**config.mk**
```make
export PLATFORM = ihp-sg13g2
export DESIGN_NAME = scan_coord_ctrl
export DESIGN_NICKNAME = d
export VERILOG_FILES = /design/src/rtl/scan_coord_ctrl.sv
export SDC_FILE = /design/constraint.sdc
export NUM_CORES = 1
export LEC_CHECK = 0
export ABC_AREA = 1
export ABC_CLOCK_PERIOD_IN_PS = 1800
export BUFFER_PORTS_ARGS = -buffer_cell sg13g2_buf_2
export CAP_MARGIN = 25
export CORE_UTILIZATION = 60
export DETAILED_ROUTE_END_ITERATION = 8
export PLACE_DENSITY = 0.84
export SLEW_MARGIN = 5
export SYNTH_ARGS = -nofsm -noshare
export SYNTH_HDL_FRONTEND = slang
export SYNTH_SLANG_ARGS = --single-unit
```
**constraint.sdc**
```tcl
create_clock -name clk -period 1.8 [get_ports clk]
set_input_delay 0.09 -clock clk [delete_from_list [all_inputs] [get_ports clk]]
set_output_delay 0.09 -clock clk [all_outputs]
set_load 0.05 [all_outputs]
```
**src/rtl/scan_coord_ctrl.sv**
```systemverilog
// Raster/serpentine (x, y) coordinate sequencer; serpentine rows compiled in with SCAN_SERPENTINE_EN.
// Latency: (0,0) is presented one cycle after start; then one coordinate per cycle with no row bubbles.
// Backpressure: coord_valid stays high and x, y and the flags hold while coord_ready is low.
module scan_coord_ctrl #(
    parameter int X_W = 10,
    parameter int Y_W = 10
) (
    input  logic           clk,
    input  logic           n_rst,
    input  logic           start,
    input  logic           abort,
    input  logic [X_W-1:0] img_w,
    input  logic [Y_W-1:0] img_h,
    input  logic           coord_ready,
    output logic           coord_valid,
    output logic [X_W-1:0] x_out,
    output logic [Y_W-1:0] y_out,
    output logic           first_px,
    output logic           last_px,
    output logic           scan_dir,
    output logic           busy,
    output logic           done
);

    localparam logic [1:0] ST_IDLE = 2'd0;
    localparam logic [1:0] ST_SCAN = 2'd1;
    localparam logic [1:0] ST_DONE = 2'd2;

    logic [1:0]     r_state;
    logic [X_W-1:0] r_x;
    logic [Y_W-1:0] r_y;
    logic [X_W-1:0] r_w_last;
    logic [Y_W-1:0] r_h_last;
    logic           w_dir;
    logic           w_row_end;
    logic           w_last_row;
    logic           w_scan;

    assign w_scan     = (r_state == ST_SCAN);
    assign w_row_end  = w_dir ? (r_x == '0) : (r_x == r_w_last);
    assign w_last_row = (r_y == r_h_last);

`ifdef SCAN_SERPENTINE_EN
    logic r_dir;

    // Direction flips on every row change so odd rows run right-to-left.
    always_ff @(posedge clk or negedge n_rst) begin
        if (!n_rst) begin
            r_dir <= 1'b0;
        end else if (!abort) begin
            if (r_state == ST_IDLE && start) begin
                r_dir <= 1'b0;
            end else if (w_scan && coord_ready && w_row_end && !w_last_row) begin
                r_dir <= ~r_dir;
            end
        end
    end

    assign w_dir = r_dir;
`else
    assign w_dir = 1'b0;
`endif

    always_ff @(posedge clk or negedge n_rst) begin
        if (!n_rst) begin
            r_state  <= ST_IDLE;
            r_x      <= '0;
            r_y      <= '0;
            r_w_last <= '0;
            r_h_last <= '0;
        end else if (abort) begin
            r_state <= ST_IDLE;
        end else begin
            case (r_state)
                ST_IDLE: begin
                    if (start) begin
                        r_w_last <= img_w;
                        r_h_last <= img_h;
                        r_x      <= '0;
                        r_y      <= '0;
                        r_state  <= ST_SCAN;
                    end
                end
                ST_SCAN: begin
                    if (coord_ready) begin
                        if (!w_row_end) begin
                            r_x <= w_dir ? (r_x - 1'b1) : (r_x + 1'b1);
                        end else if (!w_last_row) begin
                            r_y <= r_y + 1'b1;
`ifndef SCAN_SERPENTINE_EN
                            r_x <= '0;
`endif
                        end else begin
                            r_state <= ST_DONE;
                        end
                    end
                end
                ST_DONE: r_state <= ST_IDLE;
                default: r_state <= ST_IDLE;
            endcase
        end
    end

    // All outputs decode registered state only; no input reaches an output combinationally.
    assign coord_valid = w_scan;
    assign x_out       = r_x;
    assign y_out       = r_y;
    assign first_px    = w_scan && (r_x == '0) && (r_y == '0);
    assign last_px     = w_scan && w_last_row && w_row_end;
    assign scan_dir    = w_dir;
    assign busy        = (r_state == ST_SCAN) || (r_state == ST_DONE);
    assign done        = (r_state == ST_DONE);

endmodule
```
==> metrics.csv, run 1 <==
metric,value,unit
Synth top area share,0.4761,
WP data required,1710,ps
Clock Tree Buf Depth,2,
# setup viols final,0,
relative slew slack,0.9098,
Detail Route Metal3 WL,3388,um
Starting Density,0.6152,
routability cong.,0.5049,
CP Capture Type,output pin,
CTS resizes,0,
Placed Cells,334,
leakage,153.9,nW
DRC,0,
CP Class,reg -> out,
# port buffers,49,
VDD IR max,6.179,mV
"flops & latches, synth",42,
hold path start,img_w[2],
H-tree Lvls,3,
status,"finished, final reports clean",
top-count cell post-synth,nand2_1,
hold slack,48.68,ps
share of cells above drive strength 1,0.2206,
DP Worst Slack,425.0,ps
setup bufs post-CTS,0,
Iteration-0 DRC Markers,114,
"Remaining Overflow, GRT",0,
Avg WL per Cell,22.93,um
hold_buf cts,0,
fmax,701.9,MHz
chip height,119.9,um
fillcell total,345,
PD cells,520.9,mW/mm^2
WL Metal4,105,um
global-route wire length before repair,12790,um
wl on Metal2,4506,um
worst skew pair latency,230,ps
num rows,22,
DR pass1 iterations,5,
root buffer cell,buf_4,
Avg Inst Size Synth,15.60,sq um
Routed WL,8001,um
die area,0.01437,sq mm
RSZ-0062 raised after global routing,false,
core area,0.007025,sq mm
"Cell Area, Synth",0.004322,sq mm
Period minus WS final,1425,ps
endpoints failing hold,0,
setup ws final,375.3,ps
Nets,370,
number of vias per cell,5.516,
vias,1925,
most instantiated cells after synthesis,"71 x nand2_1, 42 x dfrbpq_1, 24 x nor2_1, 21 x xnor2_1",
CTS Buf Count,9,
vias in the first global route,2018,
diode count,0,
ranking of synthesized cells by area,"dfrbpq_1 48%, nand2_1 12%, mux2_1 8.4%, xnor2_1 7.1%, nor2_1 4.0%",
number of max-fanout violations in the final report,0,
# Max-Cap Violations,0,
I/O pins,51,
critical path launch point type,flip-flop,
"Seq/Total Area, Yosys",0.4761,
CTS tree,built,
Syn Inst Count,277,
R2R cell count,9,
fin cells,349,
hold crit path type,in -> reg,
Area Growth Syn to Fin,15.07,%
setup TNS,0,ps
critical path data arrival time,1330,ps
clock sink total,42,
r2r endpoint,y_out[5],
fin. max-slew vios,0,
initial antenna violation count,0,
Die Wd,119.9,um
post-route cell area,0.004973,sq mm
"area leader, netlist",dfrbpq_1,
clk_skew,5.074,ps
Yosys cell types,26,
"setup slack, reg-to-reg",400,ps
largest net degree at the start of global routing,9,
Mapped Nets,302,
post-detail-place hpwl,6273,um
final worst-path cycle share,0.7915,
Placed Area,0.004810,sq mm
Least-Margin Pin Slew,226.2,ps
worst hold path stage count,2,
hold path endpoint,r_w_last[2],
Worst-path clk slew,40,ps
Reg2Reg Launch Point,x_out[4],
maximum fanout along the worst path,7,
Synth Flop Type,dfrbpq_1,
global-route usage over all layers,0.08145,
tap cells,0,
Synth Warn #,1,
"antenna viol nets, final",0,
[power by group]
part           internal, W  switching (W)
clock network     0.000194       0.000217
logic             0.000252       0.000285
registers          0.00153       0.000112
[kinds of logic after synthesis]
kind of cell	share of synthesized area
XOR/XNOR	0.08060
multiplexers	0.08396
flip-flops	0.4761
AND/OR/NAND/NOR	0.3014
other	0.001679
AO/OA/AOI/OAI	0.01595
buffers and inverters	0.04030
[critical path, cell delays in order (launching register included)]
cell and delay (ps):
dfrbpq_1 280, xnor2_1 140, nand2_1 80, nor2_2 80, nand2_2 60, nor3_2 160, nand2_2 90, inv_1 50
buf_2 150
[placed cells by master, fill, tap and decap left out]
cell and instances:
nand3_1 16, nand2_1 71, nor2_2 7, mux2_1 20, inv_1 26, and2_1 2
buf_2 49, nor3_1 11, nand2_2 8, a21oi_1 4, nor2b_1 3, nor3_2 1
buf_4 9, xor2_1 3, tielo 1, nor4_2 1, xnor2_1 21, a21oi_2 1
buf_1 15, dfrbpq_1 42, nor2b_2 1, nor4_1 3, nand2b_1 6, o21ai_1 2
nand4_1 2, nor2_1 24
[through the flow]
stage	power, W	utilization
floorplan	0.002035	-
global placement	0.002177	0.6847
detailed placement	0.002198	0.6847
CTS	0.002602	0.7079
global route	0.002697	0.7079
finish	0.002591	0.7079
[sequential cells by signal, summed over array words and instances, names as in the netlist]
register and cells:
r_h_last 10, r_state 2, x_out 10, r_w_last 10, y_out 10
[per-layer routing]
metal   vias up  GRT usage  part of all wire
Metal4        0          0             0.013
Metal1     1060          -                 -
Metal5        -          0                 0
Metal3       23     0.1199              0.42
Metal2      842     0.2180              0.56
[how the worst max path moves through the flow]
| stage | to | from | cells after the start | slack (ps) |
|---|---|---|---|---|
| after global placement | y_out[7] | x_out[4] | 9 | 460 |
| after global routing | last_px | y_out[7] | 8 | 260 |
| after CTS | last_px | y_out[5] | 8 | 360 |
| final | last_px | y_out[5] | 8 | 380 |
| after floorplan | first_px | r_state[0] | 6 | 330 |
| after detailed placement | x_out[4] | y_out[5] | 10 | 420 |
[layout make-up]
class / instances / area (sq um) / area share
inverter: 20 / 108.9 / 0.02189
tie: 1 / 7.258 / 0.001459
sequential: 42 / 2058 / 0.4137
clock inverter: 6 / 32.66 / 0.006567
clock buffer: 9 / 130.6 / 0.02627
multi-input combinational: 207 / 2083 / 0.4188
timing repair buffer: 64 / 553.4 / 0.1113
Note: power is estimated with default switching activity, not from simulation.
==> run 2, diff against run 1 <==
ABC_CLOCK_PERIOD_IN_PS = 1160   (was 1800)
CORE_UTILIZATION = 50   (was 60)
PLACE_DENSITY = 0.74   (was 0.84)
clock period = 1.16 ns   (was 1.8 ns; I/O delays follow)
==> run 2 against run 1 <==
  * The run now ends with setup timing unresolved
  * Cell area grew 17%
  * Combinational power grew 100%
  * Clock-buffer cell count grew 1
  * Via count grew 15%
  * Worst setup slack lost 480 ps
  * First-iteration DRC count shrank 11%
  * Final cell count grew 17%
  * Global-route usage shrank 0.26 points
  * Die area grew 14%
  * Total power grew 65%
  * Largest cell class unchanged
==> metrics.csv, run 2 (same netlist as run 1, synthesis figures left out) <==
metric,value,unit,change
PD cells,732.6,mW/mm^2,was 520.9 mW/mm^2
most frequent cells in the layout,"54 x nand2_1, 54 x buf_2, 47 x buf_1",,"was 71 x nand2_1, 49 x buf_2, 42 x dfrbpq_1"
CTS Buf Count,9,,unchanged
# Max-Cap Violations,0,,unchanged
status,"complete, but fails checks",,"was finished, final reports clean"
initial antenna violation count,0,,unchanged
"antenna viol nets, final",0,,unchanged
clk_skew,7.525,ps,was 5.074 ps
num rows,24,,was 22
post-detail-place hpwl,6947,um,was 6273 um
Worst-path clk slew,50,ps,was 40 ps
share of cells above drive strength 1,0.3415,,was 0.2206
slowest CP cell,dfrbpq_1,,unchanged
VDD IR max,23.60,mV,was 6.179 mV
clock sink total,42,,unchanged
endpoints failing hold,0,,unchanged
hold crit path type,in -> reg,,unchanged
CP bufs+invs,4,,was 2
setup ws final,-106.4,ps,was 375.3 ps
Period minus WS final,1266,ps,
Area Growth Syn to Fin,35.18,%,was 15.07%
global-route wire length before repair,14100,um,was 12790 um
CP Capture Type,output pin,,unchanged
Starting Density,0.5142,,was 0.6152
Clock Tree Buf Depth,2,,unchanged
DR pass1 iterations,4,,was 5
Overall Power,0.004280,W,was 0.002591 W
Least-Margin Pin Slew,233.0,ps,was 226.2 ps
CP dominant cell by count,buf_1,,was nand2_2
Die Wd,128.0,um,was 119.9 um
# port buffers,49,,unchanged
global-route usage over all layers,0.07889,,was 0.08145
core area,0.008404,sq mm,was 0.007025 sq mm
number of max-fanout violations in the final report,0,,unchanged
H-tree Lvls,3,,unchanged
largest net degree at the start of global routing,9,,unchanged
CP Class,reg -> out,,unchanged
vias in the first global route,2190,,was 2018
vias,2210,,was 1925
worst skew pair latency,230,ps,about the same
DRC,0,,unchanged
failing checks,setup timing,,
maximum fanout along the worst path,3,,was 7
Nets,430,,was 370
RSZ-0062 raised after global routing,true,,was false
CP cell instances,"nand2b_1, nand4_1, nor3_2, buf_1, nand2_2, buf_1, inv_2, buf_8",,"was xnor2_1, nand2_1, nor2_2, nand2_2, nor3_2, nand2_2, inv_1, buf_2"
Iteration-0 DRC Markers,101,,was 114
diode count,0,,unchanged
tap cells,0,,unchanged
WP data required,1100,ps,was 1710 ps
hold slack,22.02,ps,was 48.68 ps
Top Family by Delay on Critical Path,simple AND/OR/NAND/NOR gates,,unchanged
# setup viols final,21,,was 0
relative slew slack,0.9071,,was 0.9098
number of vias per cell,5.390,,was 5.516
fin. max-slew vios,0,,unchanged
critical path data arrival time,1210,ps,was 1330 ps
routability cong.,0.4762,,was 0.5049
fmax,789.6,MHz,
crit-path max cell delay,220,ps,was 280 ps
root buffer cell,buf_4,,unchanged
leakage,198.2,nW,was 153.9 nW
critical path launch point type,flip-flop,,unchanged
"Remaining Overflow, GRT",0,,unchanged
Routed WL,9119,um,was 8001 um
die area,0.01638,sq mm,was 0.01437 sq mm
CTS tree,built,,unchanged
chip height,128.0,um,was 119.9 um
I/O pins,51,,unchanged
final worst-path cycle share,1.092,,
Avg WL per Cell,22.24,um,was 22.93 um
[run 2: cell types whose count changed in the layout (fill, tap and decap cells not counted), sizes merged]
cell	delta
buf	+49
dlygate4sd3	+12
[run 2: area by class of cell]
| type | count | area [sq um] |
|---|---|---|
| fillers | 412 | 2562 |
| multi-input cells | 207 | 2188 |
| flip-flops and latches | 42 | 2094 |
| repair buffers | 124 | 1266 |
| clock buffers | 10 | 137.9 |
| inverters | 20 | 116.1 |
| clock inverters | 6 | 32.66 |
| tie cells | 1 | 7.258 |
[run 2: report_power, final]
part,internal [W],switching (W)
logic,0.000541,0.000539
registers,0.00239,0.000144
clock network,0.000311,0.000359
[run 2: final timing paths]
kind | start | to | slack, ps | cells past startpoint
max | r_h_last[0] | last_px | -110 | 8
min | img_h[5] | r_h_last[5] | 20 | 2
max reg2reg | r_h_last[0] | x_out[9] | -40 | 10
min reg2reg | y_out[0] | y_out[0] | 320 | 2
max in group asynchronous | n_rst | r_h_last[5] | 710 | 3
min in group asynchronous | n_rst | r_w_last[3] | 50 | 1
[run 2: per-stage QoR]
stage	cell area, sq um	instances	setup WS (ps)	setup TNS [ps]	utilization
finish	5842	410	-106.4	-566.9	0.6952
global route	5842	410	-212.5	-2231	0.6952
CTS	5561	393	-116.2	-424.8	0.6617
detailed placement	5193	370	14.87	0	0.6179
global placement	5193	370	26.58	0	0.6179
floorplan	4369	277	-11.67	-89.86	-
[run 2: per-layer routing]
metal	vias to the layer above	global-route usage	wire length [um]
Metal1	1179	-	-
Metal2	982	0.2117	5241
Metal3	49	0.1133	3558
Metal4	0	0.002629	320
Metal5	-	0	0
[run 2: repair_timing]
action | CTS | global route
setup endpoints to repair | 4 | 23
hold buffers | 2 | 10
endpoints found under the hold margin | 2 | 10
setup buffers | 5 | 7
gates resized for setup | 27 | 16
pin swaps | 9 | 9
==> run 3, diff against run 2 <==
--- a/config.mk
+++ b/config.mk
@@ -13,2 +13,4 @@
 export DETAILED_ROUTE_END_ITERATION = 8
+export GPL_ROUTABILITY_DRIVEN = 0
+export HOLD_SLACK_MARGIN = 0.06
 export PLACE_DENSITY = 0.74
--- a/constraint.sdc
+++ b/constraint.sdc
@@ -3,2 +3,2 @@
 set_output_delay 0.058 -clock clk [all_outputs]
-set_load 0.05 [all_outputs]
+set_load 0.1 [all_outputs]
==> run 3 against run 2 <==
  * Clock power about the same
  * Total power up 4.8%
  * Sequential power about the same
  * The flow still finishes with violations (setup timing)
  * Highest routed layer is now Metal5
  * Cell area up 4.4%
  * Non-clock buffer count up 10
  * Sequential cell count unchanged
==> metrics.csv, run 3 (same netlist as run 1, synthesis figures left out) <==
metric,value,unit,change
status,"complete, but fails checks",,unchanged
failing checks,setup timing,,unchanged
initial antenna violation count,0,,unchanged
"setup slack, reg-to-reg",-70,ps,was -40 ps
chip height,128.0,um,unchanged
Iteration-0 DRC Markers,170,,was 101
H-tree Lvls,3,,unchanged
final worst-path cycle share,1.097,,was 1.092
post-detail-place hpwl,6915,um,was 6947 um
number of vias per cell,5.424,,was 5.390
fin. max-slew vios,0,,unchanged
diode count,0,,unchanged
RSZ-0062 raised after global routing,true,,unchanged
CP Capture Type,output pin,,unchanged
endpoints failing hold,0,,unchanged
Worst-path clk slew,50,ps,about the same
setup ws final,-112.3,ps,was -106.4 ps
register area,0.002107,sq mm,was 0.002094 sq mm
hold crit path type,in -> reg,,unchanged
number of max-fanout violations in the final report,0,,unchanged
WL Metal4,392,um,was 320 um
R2R cell count,11,,was 10
Nets,440,,was 430
Die Wd,128.0,um,unchanged
hold path start,start,,was img_h[5]
WP data required,1100,ps,about the same
wl on Metal2,5145,um,was 5241 um
clk_skew,6.702,ps,was 7.525 ps
clock sink total,42,,unchanged
Routed WL,9464,um,was 9119 um
Period minus WS final,1272,ps,was 1266 ps
leakage,193.0,nW,was 198.2 nW
CTS tree,built,,unchanged
critical path launch point type,flip-flop,,unchanged
hold path endpoint,r_state[0],,was r_h_last[5]
vias,2278,,was 2210
tap cells,0,,unchanged
VDD IR max,12.33,mV,was 23.60 mV
Clock Tree Buf Depth,2,,unchanged
I/O pins,51,,unchanged
num rows,24,,unchanged
root buffer cell,buf_4,,unchanged
r2r endpoint,x_out[4],,was x_out[9]
most frequent cells in the layout,"68 x nand2_1, 57 x buf_2, 39 x buf_1",,"was 54 x nand2_1, 54 x buf_2, 47 x buf_1"
Avg WL per Cell,22.53,um,was 22.24 um
Reg2Reg Launch Point,r_h_last[2],,was r_h_last[0]
DP Worst Slack,-55.76,ps,was 14.87 ps
"antenna viol nets, final",0,,unchanged
Least-Margin Pin Slew,236.9,ps,was 233.0 ps
# Max-Cap Violations,0,,unchanged
# setup viols final,20,,was 21
critical path data arrival time,1210,ps,about the same
largest net degree at the start of global routing,9,,unchanged
PD cells,735.7,mW/mm^2,was 732.6 mW/mm^2
# port buffers,49,,unchanged
core area,0.008404,sq mm,unchanged
Detail Route Metal3 WL,3924,um,was 3558 um
DR pass1 iterations,4,,unchanged
DRC,0,,unchanged
CP Class,reg -> out,,unchanged
maximum fanout along the worst path,2,,was 3
Area Growth Syn to Fin,41.10,%,was 35.18%
CTS Buf Count,9,,unchanged
relative slew slack,0.9055,,was 0.9071
die area,0.01638,sq mm,unchanged
setup TNS,-1046,ps,was -566.9 ps
global-route usage over all layers,0.08149,,was 0.07889
worst hold path stage count,4,,was 2
fillcell total,380,,was 412
fmax,786.0,MHz,was 789.6 MHz
"Remaining Overflow, GRT",0,,unchanged
worst skew pair latency,230,ps,about the same
area of the multi-input gates,0.002161,sq mm,was 0.002188 sq mm
vias in the first global route,2219,,was 2190
Starting Density,0.5142,,unchanged
global-route wire length before repair,14490,um,was 14100 um
"most common cell after layout, fill and taps aside",nand2_1,,
share of cells above drive strength 1,0.3524,,was 0.3415
-- run 3: changes by cell type in the layout (fill, tap and decap cells not counted), moves of 4 or more --
cell           change
nand2_2           -14
buf_4              +4
buf_1              -8
dfrbpq_1           -7
dlygate4sd3_1      +9
nand2_1           +14
dfrbpq_2           +7
-- run 3: per-stage QoR --
step / utilization / power, W / cells / area, sq um / hold WS, ps
5_1_grt: 0.7256 / 0.004676 / 420 / 6098 / 84.22
3_3_place_gp: 0.6280 / 0.003683 / 366 / 5278 / 250.6
6_report: 0.7256 / 0.004487 / 420 / 6098 / 77.97
2_1_floorplan: - / 0.003325 / 277 / 4416 / 155.0
3_5_place_dp: 0.6280 / 0.003703 / 366 / 5278 / 250.6
4_1_cts: 0.7066 / 0.004429 / 410 / 5939 / 67.84
-- run 3: metal layers --
metal / share of wire / global-route usage / vias up
Metal1: - / - / 1200
Metal2: 0.54 / 0.2144 / 1010
Metal3: 0.41 / 0.1209 / 66
Metal4: 0.041 / 0.002044 / 2
Metal5: 0.00011 / 0 / -
-- run 3: power breakdown --
group          internal, W  switching, W  total [W]
sequential         0.00240      0.000137    0.00254
clock             0.000311      0.000361   0.000672
combinational     0.000587      0.000689    0.00128
total              0.00330       0.00119    0.00449
-- run 3: area by class of cell --
class,count,area share
clock buffers,10,0.02261
clock inverters,6,0.005356
inverters,20,0.01993
multi-input cells,207,0.3544
tie cells,1,0.001190
repair buffers,134,0.2511
flip-flops and latches,42,0.3454
-- run 3: timing repair --
action / 4_1_cts / 5_1_grt
gates resized for setup: 19 / 22
hold endpoints to repair: 22 / 0
hold buffers: 21 / 0
setup endpoints to repair: 18 / 33
pin swaps: 6 / 10
setup buffers: 7 / 10
-- run 3: how the worst max path moves through the flow --
stage | start | to | cells after the start
2_1_floorplan | r_state[0] | first_px | 6
3_3_place_gp | y_out[0] | x_out[9] | 11
3_5_place_dp | y_out[0] | x_out[4] | 11
4_1_cts | y_out[4] | first_px | 5
5_1_grt | y_out[6] | first_px | 5
6_report | r_h_last[2] | last_px | 9
-- run 3: worst max-delay path, cell delays in order (launching register included) --
cell      delay [ps]
dfrbpq_2         200
xnor2_1           90
nand2_1           80
nor2_2            90
nand2_2           80
nor3_2           130
nand2_2           90
buf_2            100
inv_4             30
buf_16            80
